Note: the PDK is modified. The flow below ran on IHP SG13G2 with a modified .lib file, in which the cells' delays, pin capacitances and power were randomly rescaled. The results are therefore not those of the original IHP SG13G2. The other PDK files (.lef, .gds, wire RC) are unchanged.

==> config.mk <==
export PLATFORM = ihp-sg13g2
export DESIGN_NAME = apb_timer_slave
export DESIGN_NICKNAME = d
export VERILOG_FILES = /design/src/rtl/apb_timer_pkg.sv /design/src/rtl/apb_timer_core.sv /design/src/rtl/apb_timer_slave.sv
export SDC_FILE = /design/constraint.sdc
export NUM_CORES = 1
export LEC_CHECK = 0
export BUFFER_PORTS_ARGS = -buffer_cell sg13g2_buf_2
export CAP_MARGIN = 30
export CORE_MARGIN = 25
export CORE_UTILIZATION = 50
export DETAILED_ROUTE_END_ITERATION = 6
export GPL_TIMING_DRIVEN = 1
export LIB_FILES = /design/modified/sg13g2_stdcell_typ_1p20V_25C.lib
export PLACE_DENSITY = 0.7
export SYNTH_ARGS = -nofsm -noshare
export SYNTH_HDL_FRONTEND = slang
export SYNTH_HIERARCHICAL = 1
export SYNTH_SLANG_ARGS = --single-unit
==> constraint.sdc <==
create_clock -name PCLK -period 6 [get_ports PCLK]
set_input_delay 0.9 -clock PCLK [delete_from_list [all_inputs] [get_ports PCLK]]
set_output_delay 0.9 -clock PCLK [all_outputs]
set_load 0.01 [all_outputs]
==> src/rtl/apb_timer_pkg.sv <==
// Shared constants for the APB timer slave: register offsets, CTRL/STATUS
// bit positions and the transfer FSM state encoding.
package apb_timer_pkg;

  localparam logic [4:0] OFF_CTRL    = 5'h00;
  localparam logic [4:0] OFF_LOAD    = 5'h04;
  localparam logic [4:0] OFF_COUNT   = 5'h08;
  localparam logic [4:0] OFF_STATUS  = 5'h0C;
  localparam logic [4:0] OFF_SCRATCH0 = 5'h10;
  localparam logic [4:0] OFF_SCRATCH1 = 5'h14;

  localparam int CTRL_EN     = 0;
  localparam int CTRL_IRQ_EN = 1;
  localparam int CTRL_RELOAD = 2;

  localparam int STATUS_EXPIRED = 0;

  typedef enum logic [1:0] {
    ST_IDLE  = 2'd0,
    ST_WAIT  = 2'd1,
    ST_READY = 2'd2
  } apb_state_e;

endpackage

==> src/rtl/apb_timer_core.sv <==
// Down-counting timer: LOAD register, COUNT register and the sticky EXPIRED flag.
module apb_timer_core #(
  parameter int DATA_W = 32
) (
  input  logic              clk,
  input  logic              rst,
  input  logic              en,
  input  logic              reload,
  input  logic              load_stb,
  input  logic [DATA_W-1:0] load_val,
  input  logic              w1c_stb,
  output logic [DATA_W-1:0] count,
  output logic [DATA_W-1:0] load_value,
  output logic              expired
);

  logic tick;
  logic expire;

  // A LOAD write overrides both the decrement and the expiry of that cycle.
  assign tick   = en && (count != '0);
  assign expire = tick && (count == DATA_W'(1)) && !load_stb;

  always_ff @(posedge clk) begin
    if (rst) begin
      count      <= '0;
      load_value <= '0;
      expired    <= 1'b0;
    end else begin
      if (load_stb) begin
        load_value <= load_val;
        count      <= load_val;
      end else if (tick) begin
        if (count == DATA_W'(1)) count <= reload ? load_value : '0;
        else                     count <= count - DATA_W'(1);
      end
      if (expire)       expired <= 1'b1;
      else if (w1c_stb) expired <= 1'b0;
    end
  end

endmodule

==> src/rtl/apb_timer_slave.sv <==
// APB3 completer with programmable wait states, a small register bank and a
// down-counting timer raising a level interrupt.
module apb_timer_slave
  import apb_timer_pkg::*;
#(
  parameter int ADDRWIDTH   = 16,
  parameter int DATAWIDTH   = 32,
  parameter int WAIT_CYCLES = 1
) (
  input  logic                 PCLK,
  input  logic                 PRESET,
  input  logic                 PSEL,
  input  logic                 PENABLE,
  input  logic [ADDRWIDTH-1:0] PADDR,
  input  logic                 PWRITE,
  input  logic [DATAWIDTH-1:0] PWDATA,
  output logic [DATAWIDTH-1:0] PRDATA,
  output logic                 PREADY,
  output logic                 PSLVERR,
  output logic                 IRQ
);

  apb_state_e           state;
  logic [3:0]           wait_cnt;
  logic [2:0]           idx_q;
  logic                 wr_q;
  logic                 err_q;
  logic [2:0]           ctrl_q;
  logic [DATAWIDTH-1:0] scratch0;
  logic [DATAWIDTH-1:0] scratch1;
  logic [DATAWIDTH-1:0] count;
  logic [DATAWIDTH-1:0] load_value;
  logic                 expired;

  logic [2:0] idx_d;
  logic       err_d;
  logic       complete;
  logic       wr_ok;
  logic       ctrl_wr;
  logic       load_wr;
  logic       status_w1c;
  logic       en_eff;
  logic       addr_unused;

  assign idx_d = PADDR[4:2];
  assign err_d = ((PADDR >> 5) != '0) || (idx_d >= 3'd6) ||
                 (PWRITE && (idx_d == OFF_COUNT[4:2]));
  assign addr_unused = ^PADDR[1:0];

  assign complete   = (state == ST_READY) && PSEL && PENABLE;
  assign wr_ok      = complete && wr_q && !err_q;
  assign ctrl_wr    = wr_ok && (idx_q == OFF_CTRL[4:2]);
  assign load_wr    = wr_ok && (idx_q == OFF_LOAD[4:2]);
  assign status_w1c = wr_ok && (idx_q == OFF_STATUS[4:2]) && PWDATA[STATUS_EXPIRED];

  // Clearing EN on the completing edge must suppress that cycle's decrement/expiry.
  assign en_eff = ctrl_q[CTRL_EN] && !(ctrl_wr && !PWDATA[CTRL_EN]);

  always_ff @(posedge PCLK) begin
    if (PRESET) begin
      state    <= ST_IDLE;
      wait_cnt <= '0;
      idx_q    <= '0;
      wr_q     <= 1'b0;
      err_q    <= 1'b0;
      PREADY   <= 1'b0;
      PSLVERR  <= 1'b0;
    end else begin
      case (state)
        ST_IDLE: begin
          if (PSEL && !PENABLE) begin
            idx_q    <= idx_d;
            wr_q     <= PWRITE;
            err_q    <= err_d;
            wait_cnt <= 4'(WAIT_CYCLES);
            if (WAIT_CYCLES == 0) begin
              state   <= ST_READY;
              PREADY  <= 1'b1;
              PSLVERR <= err_d;
            end else begin
              state <= ST_WAIT;
            end
          end
        end
        ST_WAIT: begin
          if (!PSEL) begin
            state <= ST_IDLE;
          end else if (PENABLE) begin
            if (wait_cnt == 4'd1) begin
              state   <= ST_READY;
              PREADY  <= 1'b1;
              PSLVERR <= err_q;
            end else begin
              wait_cnt <= wait_cnt - 4'd1;
            end
          end
        end
        ST_READY: begin
          if (!PSEL || PENABLE) begin
            state   <= ST_IDLE;
            PREADY  <= 1'b0;
            PSLVERR <= 1'b0;
          end
        end
        default: begin
          state   <= ST_IDLE;
          PREADY  <= 1'b0;
          PSLVERR <= 1'b0;
        end
      endcase
    end
  end

  always_ff @(posedge PCLK) begin
    if (PRESET) begin
      ctrl_q   <= '0;
      scratch0 <= '0;
      scratch1 <= '0;
    end else if (wr_ok) begin
      if (idx_q == OFF_CTRL[4:2])     ctrl_q   <= PWDATA[2:0];
      if (idx_q == OFF_SCRATCH0[4:2]) scratch0 <= PWDATA;
      if (idx_q == OFF_SCRATCH1[4:2]) scratch1 <= PWDATA;
    end
  end

  apb_timer_core #(.DATA_W(DATAWIDTH)) u_core (
    .clk        (PCLK),
    .rst        (PRESET),
    .en         (en_eff),
    .reload     (ctrl_q[CTRL_RELOAD]),
    .load_stb   (load_wr),
    .load_val   (PWDATA),
    .w1c_stb    (status_w1c),
    .count      (count),
    .load_value (load_value),
    .expired    (expired)
  );

  always_comb begin
    PRDATA = '0;
    if ((state == ST_READY) && !err_q) begin
      case (idx_q)
        OFF_CTRL[4:2]:     PRDATA = {{(DATAWIDTH-3){1'b0}}, ctrl_q};
        OFF_LOAD[4:2]:     PRDATA = load_value;
        OFF_COUNT[4:2]:    PRDATA = count;
        OFF_STATUS[4:2]:   PRDATA = {{(DATAWIDTH-1){1'b0}}, expired};
        OFF_SCRATCH0[4:2]: PRDATA = scratch0;
        OFF_SCRATCH1[4:2]: PRDATA = scratch1;
        default:           PRDATA = '0;
      endcase
    end
  end

  assign IRQ = expired && ctrl_q[CTRL_IRQ_EN];

endmodule

==> ihp-sg13g2_excerpts/config.mk <==
# From ihp-sg13g2/config.mk (excerpt)
# The design's config.mk overrides what is set with ?=.
export DONT_USE_CELLS += \
sg13g2_lgcp_1 \
sg13g2_sighold \
sg13g2_slgcp_1 \
sg13g2_dfrbp_2
export CORE_MARGIN ?= 17.5
export PLACE_DENSITY ?= 0.65
export MIN_ROUTING_LAYER    ?= Metal2
export MAX_ROUTING_LAYER    ?= Metal5
==> ihp-sg13g2_excerpts/tech.lef <==
# From ihp-sg13g2/lef/sg13g2_tech.lef (excerpt)
LAYER Metal2
  TYPE ROUTING ;
  DIRECTION VERTICAL ;
  PITCH 0.48 ;
  WIDTH 0.20 ;
END Metal2
LAYER Metal3
  TYPE ROUTING ;
  DIRECTION HORIZONTAL ;
  PITCH 0.42 ;
  WIDTH 0.20 ;
END Metal3
LAYER Metal4
  TYPE ROUTING ;
  DIRECTION VERTICAL ;
  PITCH 0.48 ;
  WIDTH 0.20 ;
END Metal4
LAYER Metal5
  TYPE ROUTING ;
  DIRECTION HORIZONTAL ;
  PITCH 0.42 ;
  WIDTH 0.20 ;
END Metal5
# From ihp-sg13g2/lef/sg13g2_stdcell.lef (excerpt)
SITE CoreSite
  CLASS CORE ;
  SIZE 0.48 BY 3.78 ;
END CoreSite
==> ihp-sg13g2_excerpts/setRC.tcl <==
# From ihp-sg13g2/setRC.tcl (excerpt)
# Resistance in kohm and capacitance in pF, per um of wire. Final timing uses extracted values instead.
set_layer_rc -layer Metal2 -resistance 2.53519E-03 -capacitance 1.69121E-04
set_layer_rc -layer Metal3 -resistance 1.54329E-03 -capacitance 1.82832E-04
set_layer_rc -layer Metal4 -resistance 6.31424E-04 -capacitance 1.66454E-04
set_layer_rc -layer Metal5 -resistance 6.84051E-04 -capacitance 8.57431E-05
set_wire_rc -signal -resistance 2.07259E-03 -capacitance 1.73072E-04
set_wire_rc -clock -resistance 2.48603E-03 -capacitance 1.44812E-04
==> ihp-sg13g2_excerpts/modified/cells.lib <==
/* modified .lib (not the original values) */
/* An excerpt, not the whole library; the values are the modified ones that the flow read. It holds,
   for a selection of cell families, the type with the most instances after synthesis of run 1. It
   also covers part of the worst setup path after layout of run 1. Some of that path's arcs have
   their delay table, with only the index points near the path's slews and loads. Of an arc's
   conditions, only those that set its delay on the path are kept. Further tables are examples, with
   their first few index points only. Everything else is left out. */
/* /design/modified/sg13g2_stdcell_typ_1p20V_25C.lib (modified) */
library (sg13g2_stdcell_typ_1p20V_25C) {
  delay_model : table_lookup;
  capacitive_load_unit (1,pf);
  leakage_power_unit : "1pW";
  time_unit : "1ns";
  voltage_unit : "1V";
  nom_voltage : 1.2;
  power_lut_template (POWER_7x7ds1) {
    variable_1 : input_transition_time;
    variable_2 : total_output_net_capacitance;
  }
  lu_table_template (TIMING_DELAY_7x7ds1) {
    variable_1 : input_net_transition;
    variable_2 : total_output_net_capacitance;
  }
  power_lut_template (passive_POWER_7x1ds1) {
    variable_1 : input_transition_time;
  }
  cell (sg13g2_a21oi_1) {
    area : 9.072;
    cell_leakage_power : 64.1071;
    pin (Y) {
      direction : "output";
      function : "!((A1*A2)+B1)";
      timing () {
        related_pin : "A1";
        timing_sense : negative_unate;
        timing_type : combinational;
        cell_rise (TIMING_DELAY_7x7ds1) {
          index_1 ("0.0966, 0.174, 0.3294");
          index_2 ("0.001, 0.0234");
          values ( \
            "0.0893568, 0.259729", \
            "0.106686, 0.293296", \
            "0.128216, 0.352492" \
          );
        }
      }
      internal_power () {
        related_pin : "B1";
        rise_power (POWER_7x7ds1) {
          index_1 ("0.0186, 0.0966, 0.174");
          index_2 ("0.001, 0.0234, 0.039");
          values ( \
            "0.00200635, 0.00240666, 0.00236973", \
            "0.00195317, 0.00218401, 0.00222698", \
            "0.00209094, 0.00211552, 0.00216876" \
          );
        }
      }
    }
    pin (A1) {
      direction : "input";
      capacitance : 0.00262211;
    }
    pin (A2) {
      direction : "input";
      capacitance : 0.00265306;
    }
    pin (B1) {
      direction : "input";
      capacitance : 0.00250411;
    }
  }
  cell (sg13g2_a22oi_1) {
    area : 10.8486;
    pin (Y) {
      direction : "output";
      function : "!((A1*A2)+(B1*B2))";
      timing () {
        related_pin : "A2";
        timing_sense : negative_unate;
        timing_type : combinational;
        when : "(A1 * B1)";
        cell_fall (TIMING_DELAY_7x7ds1) {
          index_1 ("0.174, 0.3294, 0.6408");
          index_2 ("0.001, 0.0234");
          values ( \
            "0.121904, 0.262413", \
            "0.158002, 0.328845", \
            "0.2084, 0.433809" \
          );
        }
      }
    }
    pin (A1) {
      direction : "input";
      capacitance : 0.00270014;
    }
    pin (A2) {
      direction : "input";
      capacitance : 0.00269325;
    }
    pin (B1) {
      direction : "input";
      capacitance : 0.00264295;
    }
    pin (B2) {
      direction : "input";
      capacitance : 0.00262339;
    }
  }
  cell (sg13g2_and2_1) {
    area : 9.072;
    cell_leakage_power : 111.464;
    pin (X) {
      direction : "output";
      function : "(A*B)";
      timing () {
        related_pin : "A";
        timing_sense : positive_unate;
        timing_type : combinational;
        cell_rise (TIMING_DELAY_7x7ds1) {
          index_1 ("0.0186, 0.0966, 0.174");
          index_2 ("0.001, 0.0234, 0.039");
          values ( \
            "0.0941424, 0.191816, 0.253875", \
            "0.139852, 0.238908, 0.300858", \
            "0.169848, 0.270077, 0.332348" \
          );
        }
      }
    }
    pin (A) {
      direction : "input";
      capacitance : 0.00274596;
    }
    pin (B) {
      direction : "input";
      capacitance : 0.00273901;
    }
  }
  cell (sg13g2_buf_1) {
    area : 7.2576;
    cell_leakage_power : 87.1504;
    pin (X) {
      direction : "output";
      function : "A";
      timing () {
        related_pin : "A";
        timing_sense : positive_unate;
        timing_type : combinational;
        cell_rise (TIMING_DELAY_7x7ds1) {
          index_1 ("0.174, 0.3294, 0.6408");
          index_2 ("0.001, 0.0234, 0.039, 0.0648");
          values ( \
            "0.161909, 0.266415, 0.334375, 0.446595", \
            "0.207336, 0.316218, 0.38405, 0.495763", \
            "0.268407, 0.388452, 0.455703, 0.567274" \
          );
        }
      }
    }
    pin (A) {
      direction : "input";
      capacitance : 0.00224076;
    }
  }
  cell (sg13g2_buf_2) {
    area : 9.072;
    pin (X) {
      direction : "output";
      function : "A";
      timing () {
        related_pin : "A";
        timing_sense : positive_unate;
        timing_type : combinational;
        cell_rise (TIMING_DELAY_7x7ds1) {
          index_1 ("0.0966, 0.174, 0.3294");
          index_2 ("0.001, 0.0468");
          values ( \
            "0.145873, 0.256968", \
            "0.183663, 0.297069", \
            "0.238356, 0.358359" \
          );
        }
      }
    }
    pin (A) {
      direction : "input";
      capacitance : 0.00259307;
    }
  }
  cell (sg13g2_dfrbpq_1) {
    area : 48.9888;
    cell_leakage_power : 255.258;
    pin (Q) {
      direction : "output";
      function : "IQ";
      timing () {
        related_pin : "CLK";
        timing_sense : non_unate;
        timing_type : rising_edge;
        cell_rise (TIMING_DELAY_7x7ds1) {
          index_1 ("0.0186, 0.0966");
          index_2 ("0.001, 0.0234, 0.039, 0.0648");
          values ( \
            "0.26573, 0.376645, 0.450282, 0.572461", \
            "0.329601, 0.441493, 0.515328, 0.636898" \
          );
        }
      }
    }
    pin (CLK) {
      direction : "input";
      capacitance : 0.00285277;
      internal_power () {
        rise_power (passive_POWER_7x1ds1) {
          index_1 ("0.0186, 0.0966");
          values ( \
            "0.00729089, 0.00703593" \
          );
        }
      }
    }
    pin (D) {
      direction : "input";
      capacitance : 0.00146221;
    }
    pin (RESET_B) {
      direction : "input";
      capacitance : 0.00523926;
    }
    ff (IQ,IQN) {
      clear : "RESET_B'";
      clocked_on : "CLK";
      next_state : "D";
    }
  }
  cell (sg13g2_inv_1) {
    area : 5.4432;
    cell_leakage_power : 48.5125;
    pin (Y) {
      direction : "output";
      function : "!(A)";
      timing () {
        related_pin : "A";
        timing_sense : negative_unate;
        timing_type : combinational;
        cell_rise (TIMING_DELAY_7x7ds1) {
          index_1 ("0.0186, 0.0966, 0.174");
          index_2 ("0.001, 0.0234");
          values ( \
            "0.0333148, 0.137533", \
            "0.0645301, 0.206354", \
            "0.0801241, 0.260869" \
          );
        }
      }
    }
    pin (A) {
      direction : "input";
      capacitance : 0.00252336;
    }
  }
  cell (sg13g2_mux2_1) {
    area : 18.144;
    cell_leakage_power : 182.291;
    pin (X) {
      direction : "output";
      function : "(!S*A0)+(S*A1)";
      timing () {
        related_pin : "A0";
        timing_sense : positive_unate;
        timing_type : combinational;
        cell_rise (TIMING_DELAY_7x7ds1) {
          index_1 ("0.0186, 0.0966");
          index_2 ("0.001, 0.0234, 0.039");
          values ( \
            "0.106535, 0.201764, 0.261622", \
            "0.154424, 0.250102, 0.31009" \
          );
        }
      }
    }
    pin (A0) {
      direction : "input";
      capacitance : 0.00208541;
    }
    pin (A1) {
      direction : "input";
      capacitance : 0.00216346;
    }
    pin (S) {
      direction : "input";
      capacitance : 0.00378773;
    }
  }
  cell (sg13g2_nand2_1) {
    area : 7.2576;
    cell_leakage_power : 70.6837;
    pin (Y) {
      direction : "output";
      function : "!(A*B)";
      internal_power () {
        related_pin : "B";
        rise_power (POWER_7x7ds1) {
          index_1 ("0.0186, 0.0966");
          index_2 ("0.001, 0.0234");
          values ( \
            "0.0017647, 0.00189817", \
            "0.00162669, 0.00177502" \
          );
        }
      }
    }
    pin (A) {
      direction : "input";
      capacitance : 0.00242418;
    }
    pin (B) {
      direction : "input";
      capacitance : 0.00250162;
    }
  }
  cell (sg13g2_nand2b_1) {
    area : 9.072;
    pin (Y) {
      direction : "output";
      function : "!(!A_N*B)";
      timing () {
        related_pin : "B";
        timing_sense : negative_unate;
        timing_type : combinational;
        cell_fall (TIMING_DELAY_7x7ds1) {
          index_1 ("0.174, 0.3294");
          index_2 ("0.001, 0.0234");
          values ( \
            "0.104842, 0.276375", \
            "0.13067, 0.34718" \
          );
        }
      }
    }
    pin (A_N) {
      direction : "input";
      capacitance : 0.00188343;
    }
    pin (B) {
      direction : "input";
      capacitance : 0.00254131;
    }
  }
  cell (sg13g2_nor2_1) {
    area : 7.2576;
    pin (Y) {
      direction : "output";
      function : "!(A+B)";
      timing () {
        related_pin : "B";
        timing_sense : negative_unate;
        timing_type : combinational;
        cell_rise (TIMING_DELAY_7x7ds1) {
          index_1 ("0.0966, 0.174");
          index_2 ("0.039, 0.0648");
          values ( \
            "0.28458, 0.428893", \
            "0.318091, 0.462336" \
          );
        }
      }
    }
    pin (A) {
      direction : "input";
      capacitance : 0.00325353;
    }
    pin (B) {
      direction : "input";
      capacitance : 0.00312339;
    }
  }
  cell (sg13g2_nor2b_1) {
    area : 9.072;
    cell_leakage_power : 115.93;
    pin (Y) {
      direction : "output";
      function : "!(A+!B_N)";
    }
    pin (A) {
      direction : "input";
      capacitance : 0.00312812;
    }
    pin (B_N) {
      direction : "input";
      capacitance : 0.00242455;
    }
  }
  cell (sg13g2_o21ai_1) {
    area : 9.072;
    cell_leakage_power : 77.2504;
    pin (Y) {
      direction : "output";
      function : "!((A1+A2)*B1)";
      timing () {
        related_pin : "A1";
        timing_sense : negative_unate;
        timing_type : combinational;
        cell_rise (TIMING_DELAY_7x7ds1) {
          index_1 ("0.0186, 0.0966, 0.174");
          index_2 ("0.001, 0.0234, 0.039");
          values ( \
            "0.0775361, 0.259407, 0.383941", \
            "0.110604, 0.296997, 0.42186", \
            "0.132105, 0.329167, 0.454487" \
          );
        }
      }
    }
    pin (A1) {
      direction : "input";
      capacitance : 0.00316926;
    }
    pin (A2) {
      direction : "input";
      capacitance : 0.00314016;
    }
    pin (B1) {
      direction : "input";
      capacitance : 0.00301705;
    }
  }
  cell (sg13g2_or2_1) {
    area : 9.072;
    cell_leakage_power : 127.533;
    pin (X) {
      direction : "output";
      function : "(A+B)";
      timing () {
        related_pin : "A";
        timing_sense : positive_unate;
        timing_type : combinational;
        cell_rise (TIMING_DELAY_7x7ds1) {
          index_1 ("0.0186, 0.0966");
          index_2 ("0.001, 0.0234");
          values ( \
            "0.0766587, 0.166384", \
            "0.127201, 0.217638" \
          );
        }
      }
    }
    pin (A) {
      direction : "input";
      capacitance : 0.00232062;
    }
    pin (B) {
      direction : "input";
      capacitance : 0.00215929;
    }
  }
  cell (sg13g2_tiehi) {
    area : 7.2576;
    cell_leakage_power : 42.9689;
    pin (L_HI) {
      direction : "output";
      function : "1";
    }
  }
  cell (sg13g2_xor2_1) {
    area : 14.5152;
    cell_leakage_power : 164.487;
    pin (X) {
      direction : "output";
      function : "(A^B)";
      timing () {
        related_pin : "A";
        timing_sense : non_unate;
        timing_type : combinational;
        cell_rise (TIMING_DELAY_7x7ds1) {
          index_1 ("0.0186, 0.0966");
          index_2 ("0.001, 0.0234");
          values ( \
            "0.0563772, 0.18304", \
            "0.083846, 0.214816" \
          );
        }
      }
    }
    pin (A) {
      direction : "input";
      capacitance : 0.00620489;
    }
    pin (B) {
      direction : "input";
      capacitance : 0.00554646;
    }
  }
}
Results with the modified .lib:
## The excerpt's cells in the synthesized netlist of run 1

Cells by type:

| cell | count | area (sq um) |
|---|---|---|
| dfrbpq_1 | 145 | 7103.4 |
| nand2_1 | 120 | 870.9 |
| a21oi_1 | 107 | 970.7 |
| nor2b_1 | 72 | 653.2 |
| a22oi_1 | 71 | 770.3 |
| mux2_1 | 46 | 834.6 |
| buf_1 | 45 | 326.6 |
| o21ai_1 | 28 | 254.0 |
| nor2_1 | 28 | 203.2 |
| inv_1 | 27 | 147.0 |
| nand2b_1 | 22 | 199.6 |
| and2_1 | 17 | 154.2 |
| or2_1 | 15 | 136.1 |
| buf_2 | 8 | 72.6 |
| xor2_1 | 3 | 43.5 |
| tiehi | 2 | 14.5 |
| types not in the excerpt (23) | 227 | 2990.1 |
| all cells | 983 | 15744.5 |

## Slew, load and delay along the final worst setup path of run 1

With extracted wires. A load is pins plus wire; the timer also models wire resistance, so a delay can differ from the table's value at that load.

- Kind: flip-flop to output port
- Clock arrival at the launching flip-flop: 0.6312 ns

Arc by arc:

| cell | arc | edge in and out | input wire delay (ns) | slew at the input (ns) | load (pF) | cell delay (ns) |
|---|---|---|---|---|---|---|
| dfrbpq_1 | CLK -> Q | rise -> rise | 0.0000 | 0.0407 | 0.0249 | 0.4022 |
| buf_1 | A -> X | rise -> rise | 0.0004 | 0.1821 | 0.0471 | 0.3716 |
| nand2b_1 | B -> Y | rise -> fall | 0.0007 | 0.3073 | 0.0114 | 0.2242 |
| nor2_1 | B -> Y | fall -> rise | 0.0000 | 0.1550 | 0.0456 | 0.3464 |
| buf_1 | A -> X | rise -> rise | 0.0008 | 0.3742 | 0.0510 | 0.4449 |
| buf_1 | A -> X | rise -> rise | 0.0026 | 0.3327 | 0.0358 | 0.3707 |
| a22oi_1 | A2 -> Y | rise -> fall | 0.0003 | 0.2380 | 0.0046 | 0.1613 |
| a21oi_1 | A1 -> Y | fall -> rise | 0.0000 | 0.1014 | 0.0095 | 0.1555 |
| buf_2 | A -> X | rise -> rise | 0.0002 | 0.1524 | 0.0126 | 0.2016 |

- Arrival time: 3.3148 ns
- Required time: 5.1000 ns
- Setup slack: 1.7852 ns

Results with the modified .lib:
==> impl_metrics.xml, run 1 <==
<?xml version="1.0" encoding="UTF-8"?>
<metrics>
  <group name="status">
    <metric name="status" unit="">finished, violations left</metric>
    <metric name="violations" unit="">max-fanout violations</metric>
  </group>
  <group name="timing">
    <metric name="finalSetupViolCount" unit="">0</metric>
    <metric name="fmax" unit="MHz">237.3</metric>
    <metric name="fanout_violations" unit="">1</metric>
    <metric name="rsz_0062_raised_after_global_routing" unit="">no</metric>
    <metric name="post-route-min-period" unit="ns">4.215</metric>
    <metric name="post_route_clock_period_utilization" unit="">0.7025</metric>
    <metric name="headroom_to_the_max_slew_limit" unit="">0.7863</metric>
    <metric name="finalHoldViolCount" unit="">0</metric>
    <metric name="tightest_slew" unit="ns">0.5359</metric>
    <metric name="totalNegativeSetupSlack" unit="ns">0</metric>
    <metric name="worst_clock_skew" unit="ns">0.005276</metric>
    <metric name="slew_viol_final" unit="">0</metric>
  </group>
  <group name="die">
    <metric name="io-pin-count" unit="">88</metric>
    <metric name="fp.coreArea" unit="mm²">0.03071</metric>
    <metric name="dieArea" unit="mm²">0.05174</metric>
    <metric name="floorplan.initialDensity" unit="">0.5127</metric>
    <metric name="die_w" unit="µm">227.5</metric>
    <metric name="n_tap_cell" unit="">0</metric>
    <metric name="num_rows" unit="">46</metric>
    <metric name="die_height" unit="µm">227.5</metric>
  </group>
  <group name="place">
    <metric name="placement.io_buffers" unit="">85</metric>
    <metric name="placedInstanceArea" unit="mm²">0.01722</metric>
    <metric name="gp_routability_congestion" unit="">0.4923</metric>
    <metric name="dp_cells" unit="">1218</metric>
    <metric name="hpwlAfterDp" unit="mm">25.91</metric>
  </group>
  <group name="detailed_routing">
    <metric name="drtPass1Iterations" unit="">5</metric>
    <metric name="top_signal_layer_used" unit="">Metal4</metric>
    <metric name="drt_iter0_markers" unit="">384</metric>
    <metric name="post_drt_via_cell_ratio" unit="">6.004</metric>
    <metric name="number_of_nets_with_antenna_violations_after_routing" unit="">0</metric>
    <metric name="residual_drc" unit="">0</metric>
    <metric name="num_vias" unit="">7697</metric>
    <metric name="detail_route.wirelength.metal2" unit="mm">17.48</metric>
    <metric name="metal4WireLength" unit="µm">864</metric>
    <metric name="totalWireLength" unit="mm">33.63</metric>
    <metric name="route.detailed.wl_per_inst" unit="µm">26.23</metric>
    <metric name="metal3_wirelength" unit="mm">15.29</metric>
  </group>
  <group name="cts">
    <metric name="cts_buffers" unit="">49</metric>
    <metric name="htreeDepth" unit="">5</metric>
    <metric name="cts_max_path_buffers" unit="">3</metric>
    <metric name="tritoncts_clock_tree" unit="">done</metric>
    <metric name="clk_transition_reported_paths" unit="ns">0.04</metric>
    <metric name="tritoncts_num_sinks" unit="">145</metric>
    <metric name="clkLatencyLatePin" unit="ns">0.63</metric>
    <metric name="cts.repair_timing.setup_buffer_count" unit="">0</metric>
    <metric name="cts.repair.resized" unit="">0</metric>
    <metric name="ctsRootBufferMaster" unit="">buf_8</metric>
    <metric name="cts_hold_repair.buffers" unit="">0</metric>
  </group>
  <group name="global_routing">
    <metric name="initial_antenna_violation_count" unit="">0</metric>
    <metric name="first_pass_grt_wire_length" unit="mm">52.65</metric>
    <metric name="grt_max_degree" unit="">17</metric>
    <metric name="first_global_vias" unit="">7948</metric>
    <metric name="grt_overflow" unit="">0</metric>
    <metric name="gr-usage-all-layers" unit="">0.08678</metric>
  </group>
  <group name="power">
    <metric name="power.share.combinational" unit="">0.035</metric>
    <metric name="net-switching-power" unit="W">0.0004071</metric>
    <metric name="power.clock.fraction" unit="">0.554</metric>
    <metric name="proportion_of_power_drawn_by_flip_flops_and_latches" unit="">0.411</metric>
    <metric name="vdd_ir_drop_max" unit="mV">3.673</metric>
    <metric name="power.density_cell_area" unit="mW/mm²">111.6</metric>
    <metric name="internal-power" unit="W">0.001697</metric>
    <metric name="leakagePower" unit="nW">603.0</metric>
    <metric name="power_switching_share" unit="">0.1934</metric>
    <metric name="finalPower" unit="W">0.002105</metric>
  </group>
  <group name="setup_path">
    <metric name="crit_type" unit="">reg2out</metric>
    <metric name="worstSetupStartpointType" unit="">flip-flop</metric>
    <metric name="critical_path_peak_fanout" unit="">8</metric>
    <metric name="worstSetupEndpointType" unit="">output port</metric>
    <metric name="worst-endpoint-arrival" unit="ns">3.31</metric>
    <metric name="critical_path_required" unit="ns">5.10</metric>
  </group>
  <group name="finish">
    <metric name="design.final.nets" unit="">1322</metric>
    <metric name="design_area" unit="mm²">0.01886</metric>
    <metric name="area_growth" unit="%">19.79</metric>
    <metric name="most-common-layout-cells" unit="">145 x dfrbpq_1, 145 x tiehi, 120 x nand2_1</metric>
    <metric name="stdcell_count" unit="">1282</metric>
    <metric name="post_route_cells_drive_above_1_share" unit="">0.1739</metric>
    <metric name="diodes" unit="">0</metric>
  </group>
  <group name="hold_path">
    <metric name="path_category_of_the_worst_min_delay_check" unit="">reg2reg</metric>
  </group>
  <group name="yosys">
    <metric name="ys_warn_count" unit="">4</metric>
    <metric name="ys_seq_area_frac" unit="">0.4512</metric>
    <metric name="synth_flop_cell" unit="">dfrbpq_1</metric>
    <metric name="ys_top_cells_by_area" unit="">dfrbpq_1 45%, a21oi_1 6.2%, nand2_1 5.5%</metric>
    <metric name="synthesized_area_per_cell" unit="µm²">16.02</metric>
    <metric name="postSynthCellCount" unit="">983</metric>
    <metric name="synth.lib_cells_used.distinct" unit="">39</metric>
    <metric name="synth_seq_cells" unit="">145</metric>
    <metric name="syn_area" unit="mm²">0.01575</metric>
    <metric name="synth_top_cell_area_share" unit="">0.4512</metric>
    <metric name="synth.largest_area_cell" unit="">dfrbpq_1</metric>
  </group>
  <group name="job">
    <metric name="max_cap_viol_count" unit="">0</metric>
  </group>
</metrics>
-- state kept, by name (all words and copies together), names as in the netlist --
name	flops
u_core/load_value	32
u_core/expired	1
ctrl_q	3
err_q	1
u_core/count	32
state	2
scratch1	32
wait_cnt	4
PREADY	1
wr_q	1
idx_q	3
PSLVERR	1
scratch0	32
-- final cells by class --
cell class | instances | area, µm²
repair buffers | 173 | 1410
fillers | 1669 | 11850
inverters | 28 | 154.2
tie cells | 145 | 1052
clock buffers | 64 | 1640
multi-input cells | 727 | 7504
flip-flops and latches | 145 | 7103
-- power groups by stage --
stage                     clock network (W)  registers (W)  logic (W)
after floorplan                           0       0.000875  0.0000457
after global placement                    0       0.000876  0.0000708
after detailed placement                  0       0.000876  0.0000719
after CTS                           0.00118       0.000865  0.0000720
after global routing                0.00123       0.000864  0.0000825
final                               0.00117       0.000865  0.0000737
-- per-stage QoR --
step                      utilization  worst slack, ns  hold slack (ns)
after floorplan                     -            3.169           0.4488
after global placement         0.5608            2.448           0.4705
after detailed placement       0.5608            2.417           0.4820
after CTS                      0.6142            1.707           0.5008
after global routing           0.6142            1.423           0.4926
final                          0.6142            1.785           0.4997
-- routing by layer --
metal | vias to the layer above | track usage
Metal1 | 4036 | -
Metal2 | 3492 | 0.2117
Metal5 | - | 0
Metal4 | 0 | 0.0007647
Metal3 | 169 | 0.1419
-- path summary, 6_finish.rpt --
check                                    to  slack [ns]                  start  cells past startpoint
setup reg to reg  scratch0[14]$_SDFFE_PP0P_        2.84  idx_q[2]$_SDFFE_PP0P_                      8
hold reg to reg        PSLVERR$_SDFFE_PP0P_        0.50   PSLVERR$_SDFFE_PP0P_                      2
hold / removal         PSLVERR$_SDFFE_PP0P_        0.50   PSLVERR$_SDFFE_PP0P_                      2
setup / recovery                  PRDATA[8]        1.79  idx_q[2]$_SDFFE_PP0P_                      8
-- cell families after synthesis --
kind of cell | Yosys count | synth area share
and+or+nand+nor | 410 | 0.2379
xor gates and xnor gates | 5 | 0.004610
AOI/OAI and AO/OA | 266 | 0.1810
other | 2 | 0.0009219
buffers and inverters | 109 | 0.07145
DFF | 145 | 0.4512
muxes | 46 | 0.05301
-- Yosys cell counts (22+ instances only) --
| cell | count |
|---|---|
| dfrbpq_1 | 145 |
| nand2_1 | 120 |
| a21oi_1 | 107 |
| nor2b_1 | 72 |
| a22oi_1 | 71 |
| mux2_1 | 46 |
| buf_1 | 45 |
| nand2_2 | 31 |
| a21oi_2 | 30 |
| nor2_1 | 28 |
| o21ai_1 | 28 |
| inv_1 | 27 |
| nand2b_1 | 22 |
-- critical path: stages (launching register included) --
cell and delay (ns):
dfrbpq_1 0.40, buf_1 0.37, nand2b_1 0.22, nor2_1 0.35, buf_1 0.44, buf_1 0.37
a22oi_1 0.16, a21oi_1 0.16, buf_2 0.20
(Power assumes the default switching activity.)
==> run 2, diff against run 1 <==
clock period = 4.15 ns   (was 6 ns; I/O delays follow)
Results with the modified .lib:
==> run 2 against run 1 <==
First-iteration DRC count decreased by 7.0%. Critical path depth decreased by 2. The flow still finishes with violations (max-fanout violations). Largest cell class unchanged. Clock skew increased by 0.0015 ns. Setup slack got worse by 1.3 ns.
==> impl_metrics.xml, run 2 (same netlist as run 1, synthesis figures left out) <==
<?xml version="1.0" encoding="UTF-8"?>
<metrics>
  <group name="detailed_routing">
    <metric name="num_vias" unit="">7685</metric>
    <metric name="metal3_wirelength" unit="mm">15.59</metric>
    <metric name="post_drt_via_cell_ratio" unit="">5.976</metric>
    <metric name="detail_route.wirelength.metal2" unit="mm">17.59</metric>
    <metric name="route.detailed.wl_per_inst" unit="µm">26.66</metric>
    <metric name="drt_iter0_markers" unit="">357</metric>
    <metric name="drtPass1Iterations" unit="">5</metric>
    <metric name="residual_drc" unit="">0</metric>
    <metric name="metal4WireLength" unit="mm">1.087</metric>
    <metric name="totalWireLength" unit="mm">34.29</metric>
    <metric name="number_of_nets_with_antenna_violations_after_routing" unit="">0</metric>
  </group>
  <group name="global_routing">
    <metric name="grtUsagemetal2" unit="">0.2126</metric>
    <metric name="grt_max_degree" unit="">17</metric>
    <metric name="first_pass_grt_wire_length" unit="mm">53.83</metric>
    <metric name="globalRoutemetal4Util" unit="">0.002294</metric>
    <metric name="initial_antenna_violation_count" unit="">0</metric>
    <metric name="grt_overflow" unit="">0</metric>
    <metric name="groute.layer.metal3.usage" unit="">0.1479</metric>
    <metric name="first_global_vias" unit="">8094</metric>
    <metric name="gr-usage-all-layers" unit="">0.08899</metric>
    <metric name="grt-busiest-layer" unit="">Metal2</metric>
  </group>
  <group name="cts">
    <metric name="ctsRootBufferMaster" unit="">buf_8</metric>
    <metric name="htreeDepth" unit="">5</metric>
    <metric name="clk_transition_reported_paths" unit="ns">0.04</metric>
    <metric name="cts_hold_repair.buffers" unit="">0</metric>
    <metric name="cts_buffers" unit="">49</metric>
    <metric name="tritoncts_clock_tree" unit="">done</metric>
    <metric name="tritoncts_num_sinks" unit="">145</metric>
    <metric name="clkLatencyLatePin" unit="ns">0.63</metric>
    <metric name="cts_max_path_buffers" unit="">3</metric>
    <metric name="cts.repair_timing.setup_buffer_count" unit="">0</metric>
    <metric name="cts.repair.resized" unit="">0</metric>
  </group>
  <group name="setup_path">
    <metric name="critPathMaxStageDelay" unit="ns">0.45</metric>
    <metric name="critical_path.endpoint" unit="">PRDATA[8]</metric>
    <metric name="length_in_cells_of_the_worst_reg_to_reg_path" unit="">11</metric>
    <metric name="critical_path_required" unit="ns">3.53</metric>
    <metric name="critical-path-slowest-cell" unit="">nand2b_1</metric>
    <metric name="worstSetupStartpointType" unit="">flip-flop</metric>
    <metric name="critical_path_peak_fanout" unit="">8</metric>
    <metric name="path_depth" unit="">6</metric>
    <metric name="critical_path.reg2reg.startpoint" unit="">idx_q[2]$_SDFFE_PP0P_</metric>
    <metric name="cpLargestDelayFamily" unit="">buffers and inverters</metric>
    <metric name="worst_setup_path_start" unit="">state[1]$_SDFFE_PP0P_</metric>
    <metric name="worstSetupEndpointType" unit="">output port</metric>
    <metric name="crit_buf_inv" unit="">3</metric>
    <metric name="ff2ff_setup_slack" unit="ns">1.08</metric>
    <metric name="crit_type" unit="">reg2out</metric>
    <metric name="critical_path_cell_list" unit="">nand2b_1 -&gt; nand2b_1 -&gt; buf_1 -&gt; buf_1 -&gt; a21oi_1 -&gt; buf_2</metric>
    <metric name="worst_r2r_endpoint" unit="">u_core/count[6]$_SDFFE_PP0P_</metric>
    <metric name="worst-endpoint-arrival" unit="ns">3.06</metric>
  </group>
  <group name="timing">
    <metric name="totalNegativeSetupSlack" unit="ns">0</metric>
    <metric name="headroom_to_the_max_slew_limit" unit="">0.7778</metric>
    <metric name="setup_slack" unit="ns">0.4628</metric>
    <metric name="slew_viol_final" unit="">0</metric>
    <metric name="rsz_0062_raised_after_global_routing" unit="">no</metric>
    <metric name="post-route-min-period" unit="ns">3.687</metric>
    <metric name="finalHoldViolCount" unit="">0</metric>
    <metric name="fmax" unit="MHz">271.2</metric>
    <metric name="fanout_violations" unit="">1</metric>
    <metric name="finalSetupViolCount" unit="">0</metric>
    <metric name="tightest_slew" unit="ns">0.5572</metric>
    <metric name="final.hold.worst_slack" unit="ns">0.2679</metric>
    <metric name="post_route_clock_period_utilization" unit="">0.8885</metric>
    <metric name="worst_clock_skew" unit="ns">0.006782</metric>
  </group>
  <group name="die">
    <metric name="floorplan.initialDensity" unit="">0.5127</metric>
    <metric name="n_tap_cell" unit="">0</metric>
    <metric name="io-pin-count" unit="">88</metric>
    <metric name="num_rows" unit="">46</metric>
    <metric name="die_w" unit="µm">227.5</metric>
    <metric name="die_height" unit="µm">227.5</metric>
    <metric name="fp.coreArea" unit="mm²">0.03071</metric>
    <metric name="dieArea" unit="mm²">0.05174</metric>
  </group>
  <group name="finish">
    <metric name="design_area" unit="mm²">0.01891</metric>
    <metric name="post_route_cells_drive_above_1_share" unit="">0.1773</metric>
    <metric name="most-common-layout-cells" unit="">145 x dfrbpq_1, 145 x tiehi, 120 x nand2_1</metric>
    <metric name="postLayoutCoreUtil" unit="">0.6156</metric>
    <metric name="diodes" unit="">0</metric>
    <metric name="area_growth" unit="%">20.07</metric>
    <metric name="design.final.nets" unit="">1326</metric>
  </group>
  <group name="place">
    <metric name="placement.io_buffers" unit="">85</metric>
    <metric name="worst_setup_slack_post_dpl" unit="ns">0.7939</metric>
    <metric name="placedInstanceArea" unit="mm²">0.01727</metric>
    <metric name="gp_routability_congestion" unit="">0.4921</metric>
    <metric name="hpwlAfterDp" unit="mm">26.32</metric>
  </group>
  <group name="power">
    <metric name="vdd_ir_drop_max" unit="mV">2.136</metric>
    <metric name="leakagePower" unit="nW">608.2</metric>
    <metric name="power.density_cell_area" unit="mW/mm²">161.4</metric>
  </group>
  <group name="hold_path">
    <metric name="path_category_of_the_worst_min_delay_check" unit="">in2reg</metric>
  </group>
  <group name="status">
    <metric name="status" unit="">finished, violations left</metric>
    <metric name="violations" unit="">max-fanout violations</metric>
  </group>
  <group name="job">
    <metric name="max_cap_viol_count" unit="">0</metric>
  </group>
</metrics>
==> run 2: cell count changes in the layout (fill, tap and decap cells not counted) <==
cell	previous run	this run
buf_2	100	104
buf_4	0	1
buf_1	88	87
==> run 2: metrics by stage <==
stage          power [W]  instances
2_1_floorplan   0.001331       1126
3_3_place_gp    0.001369       1222
3_5_place_dp    0.001371       1222
4_1_cts         0.003060       1286
5_1_grt         0.003150       1286
6_report        0.003052       1286
==> run 2: layer usage <==
metal,share of wire,vias to the layer above
Metal5,0.00070,-
Metal4,0.032,4
Metal3,0.45,174
Metal2,0.51,3475
Metal1,-,4032
==> run 2: where the power goes <==
| part | total [W] | internal [W] | switching, W |
|---|---|---|---|
| clock network | 0.00170 | 0.00117 | 0.000522 |
| logic | 0.000107 | 0.0000349 | 0.0000720 |
| registers | 0.00125 | 0.00125 | 0.00000344 |
| total | 0.00305 | 0.00245 | 0.000597 |
==> run 2: cell type report <==
| cell class | count | area (µm²) |
|---|---|---|
| repair buffers | 177 | 1453 |
| tie cells | 145 | 1052 |
| flip-flops and latches | 145 | 7103 |
| clock buffers | 64 | 1640 |
| inverters | 28 | 154.2 |
| fillers | 1644 | 11810 |
| multi-input cells | 727 | 7504 |
==> run 2: worst min path at each step <==
stage / startpoint / end / slack [ns] / cells after the start
floorplan: scratch1[0]$_SDFFE_PP0P_ / scratch1[0]$_SDFFE_PP0P_ / 0.45 / 2
global placement: scratch1[1]$_SDFFE_PP0P_ / scratch1[1]$_SDFFE_PP0P_ / 0.47 / 2
detailed placement: scratch1[0]$_SDFFE_PP0P_ / scratch1[0]$_SDFFE_PP0P_ / 0.47 / 2
CTS: PWDATA[21] / scratch1[21]$_SDFFE_PP0P_ / 0.25 / 3
global route: PWDATA[4] / scratch1[4]$_SDFFE_PP0P_ / 0.23 / 3
finish: PWDATA[4] / scratch1[4]$_SDFFE_PP0P_ / 0.27 / 3
==> run 2: worst register-to-register path: stages (launching register included) <==
cell	delay, ns
dfrbpq_1	0.38
buf_1	0.31
or3_1	0.26
nor4_2	0.24
nand2b_1	0.16
and2_1	0.22
inv_1	0.16
buf_1	0.37
nor2_2	0.17
buf_1	0.26
nand4_1	0.14
and3_1	0.20
==> run 3, diff against run 2 <==
==> constraint.sdc (replaced) <==
create_clock -name PCLK -period 3.8 [get_ports PCLK]
set_input_delay 0.57 -clock PCLK [delete_from_list [all_inputs] [get_ports PCLK]]
set_output_delay 0.57 -clock PCLK [all_outputs]
set_load 0.05 [all_outputs]
Results with the modified .lib:
==> run 3 against run 2 <==
The run still ends with max-fanout violations unresolved. Sequential cell count unchanged. Combinational power up 9%. Critical path depth unchanged. Clock skew up 0.0018 ns. Via count up 0.22%. Die area unchanged. Critical path type unchanged. Largest power group unchanged.
==> impl_metrics.xml, run 3 (same netlist as run 1, synthesis figures left out) <==
<?xml version="1.0" encoding="UTF-8"?>
<metrics>
  <group name="die">
    <metric name="n_tap_cell" unit="">0</metric>
    <metric name="floorplan.initialDensity" unit="">0.5127</metric>
    <metric name="io-pin-count" unit="">88</metric>
    <metric name="die_height" unit="µm">227.5</metric>
    <metric name="num_rows" unit="">46</metric>
    <metric name="dieArea" unit="mm²">0.05174</metric>
    <metric name="fp.coreArea" unit="mm²">0.03071</metric>
    <metric name="die_w" unit="µm">227.5</metric>
  </group>
  <group name="global_routing">
    <metric name="initial_antenna_violation_count" unit="">0</metric>
    <metric name="gr-usage-all-layers" unit="">0.08805</metric>
    <metric name="first_pass_grt_wire_length" unit="mm">53.31</metric>
    <metric name="first_global_vias" unit="">8014</metric>
    <metric name="grt_overflow" unit="">0</metric>
    <metric name="grt_max_degree" unit="">17</metric>
  </group>
  <group name="detailed_routing">
    <metric name="detail_route.wirelength.metal2" unit="mm">17.89</metric>
    <metric name="totalWireLength" unit="mm">34.21</metric>
    <metric name="post_drt_via_cell_ratio" unit="">5.980</metric>
    <metric name="drt_iter0_markers" unit="">404</metric>
    <metric name="drtPass1Iterations" unit="">5</metric>
    <metric name="number_of_nets_with_antenna_violations_after_routing" unit="">0</metric>
    <metric name="metal4WireLength" unit="µm">835</metric>
    <metric name="residual_drc" unit="">0</metric>
    <metric name="num_vias" unit="">7702</metric>
    <metric name="metal3_wirelength" unit="mm">15.49</metric>
    <metric name="route.detailed.wl_per_inst" unit="µm">26.56</metric>
  </group>
  <group name="place">
    <metric name="worst_setup_slack_post_dpl" unit="ns">0.7447</metric>
    <metric name="hpwlAfterDp" unit="mm">26.45</metric>
    <metric name="placement.io_buffers" unit="">85</metric>
    <metric name="gp_routability_congestion" unit="">0.4934</metric>
  </group>
  <group name="finish">
    <metric name="design.final.nets" unit="">1328</metric>
    <metric name="area_growth" unit="%">20.29</metric>
    <metric name="most-common-layout-cells" unit="">145 x dfrbpq_1, 145 x tiehi, 120 x nand2_1</metric>
    <metric name="post_route_cells_drive_above_1_share" unit="">0.1832</metric>
    <metric name="diodes" unit="">0</metric>
  </group>
  <group name="timing">
    <metric name="totalNegativeSetupSlack" unit="ns">0</metric>
    <metric name="finalHoldViolCount" unit="">0</metric>
    <metric name="setup_slack" unit="ns">0.2281</metric>
    <metric name="slew_viol_final" unit="">0</metric>
    <metric name="finalSetupViolCount" unit="">0</metric>
    <metric name="post-route-min-period" unit="ns">3.572</metric>
    <metric name="rsz_0062_raised_after_global_routing" unit="">no</metric>
    <metric name="tightest_slew" unit="ns">0.5707</metric>
    <metric name="headroom_to_the_max_slew_limit" unit="">0.7724</metric>
    <metric name="post_route_clock_period_utilization" unit="">0.9400</metric>
    <metric name="fmax" unit="MHz">280.0</metric>
    <metric name="fanout_violations" unit="">1</metric>
    <metric name="worst_clock_skew" unit="ns">0.008573</metric>
  </group>
  <group name="power">
    <metric name="vdd_ir_drop_max" unit="mV">10.31</metric>
    <metric name="power.clock.fraction" unit="">0.556</metric>
    <metric name="internal-power" unit="W">0.002680</metric>
    <metric name="leakagePower" unit="nW">604.2</metric>
    <metric name="proportion_of_power_drawn_by_flip_flops_and_latches" unit="">0.409</metric>
    <metric name="power.density_cell_area" unit="mW/mm²">176.2</metric>
    <metric name="power.share.combinational" unit="">0.035</metric>
    <metric name="net-switching-power" unit="W">0.0006564</metric>
    <metric name="power_switching_share" unit="">0.1967</metric>
  </group>
  <group name="cts">
    <metric name="cts_hold_repair.buffers" unit="">0</metric>
    <metric name="cts.repair_timing.setup_buffer_count" unit="">0</metric>
    <metric name="tritoncts_clock_tree" unit="">done</metric>
    <metric name="cts_buffers" unit="">49</metric>
    <metric name="clk_transition_reported_paths" unit="ns">0.05</metric>
    <metric name="htreeDepth" unit="">5</metric>
    <metric name="cts_max_path_buffers" unit="">3</metric>
    <metric name="clkLatencyLatePin" unit="ns">0.63</metric>
    <metric name="cts.repair.resized" unit="">0</metric>
    <metric name="ctsRootBufferMaster" unit="">buf_8</metric>
    <metric name="tritoncts_num_sinks" unit="">145</metric>
  </group>
  <group name="setup_path">
    <metric name="crit_type" unit="">reg2out</metric>
    <metric name="worstSetupStartpointType" unit="">flip-flop</metric>
    <metric name="critical_path_required" unit="ns">3.23</metric>
    <metric name="critical_path_peak_fanout" unit="">8</metric>
    <metric name="worstSetupEndpointType" unit="">output port</metric>
    <metric name="worst-endpoint-arrival" unit="ns">3.00</metric>
  </group>
  <group name="job">
    <metric name="max_cap_viol_count" unit="">0</metric>
  </group>
  <group name="status">
    <metric name="status" unit="">finished, violations left</metric>
    <metric name="violations" unit="">max-fanout violations</metric>
  </group>
  <group name="hold_path">
    <metric name="path_category_of_the_worst_min_delay_check" unit="">in2reg</metric>
  </group>
</metrics>
## run 3: cell types whose count changed in the layout (fill, tap and decap cells not counted), sizes merged
cell,previous run,this run
buf,241,243
## run 3: final timing paths
kind / startpoint / endpoint / slack, ns / depth (start not counted)
worst min register to register: scratch1[1]$_SDFFE_PP0P_ / scratch1[1]$_SDFFE_PP0P_ / 0.49 / 2
worst max register to register: idx_q[2]$_SDFFE_PP0P_ / u_core/expired$_SDFFE_PP0P_ / 0.89 / 9
worst min-delay path: PWDATA[4] / scratch1[4]$_SDFFE_PP0P_ / 0.22 / 3
worst max-delay path: state[1]$_SDFFE_PP0P_ / PRDATA[8] / 0.23 / 6
## run 3: power by group through the flow
stage / Combinational (W) / Clock [W] / Sequential, W
floorplan: 0.0000721 / 0 / 0.00138
global placement: 0.000112 / 0 / 0.00138
detailed placement: 0.000114 / 0 / 0.00138
CTS: 0.000114 / 0.00186 / 0.00137
global route: 0.000130 / 0.00194 / 0.00136
finish: 0.000117 / 0.00185 / 0.00137
## run 3: area by class of cell
class / instances / area (µm²)
flip-flops and latches: 145 / 7103
repair buffers: 179 / 1479
fillers: 1638 / 11770
inverters: 28 / 154.2
clock buffers: 64 / 1640
multi-input cells: 727 / 7513
tie cells: 145 / 1052
## run 3: metrics by stage
stage	util	cells	power [W]	cell area (µm²)	hold WS, ns
3_5_place_dp	0.5630	1224	0.001497	17290	0.4748
2_1_floorplan	-	1126	0.001453	16790	0.4488
5_1_grt	0.6167	1288	0.003437	18940	0.1750
3_3_place_gp	0.5630	1224	0.001496	17290	0.4678
4_1_cts	0.6164	1288	0.003343	18930	0.1851
6_report	0.6167	1288	0.003337	18940	0.2193
## run 3: layer usage
metal   track usage  up-vias  part of all wire
Metal5            0        -                 0
Metal4     0.001444        0             0.024
Metal3       0.1443      157              0.45
Metal2       0.2138     3503              0.52
Metal1            -     4042                 -
## run 3: critical path, cell delays in order (launching register included)
cell and delay (ns):
dfrbpq_1 0.41, nand2b_1 0.36, nand2b_1 0.45, buf_2 0.38, buf_2 0.28, a21oi_1 0.19, buf_2 0.30
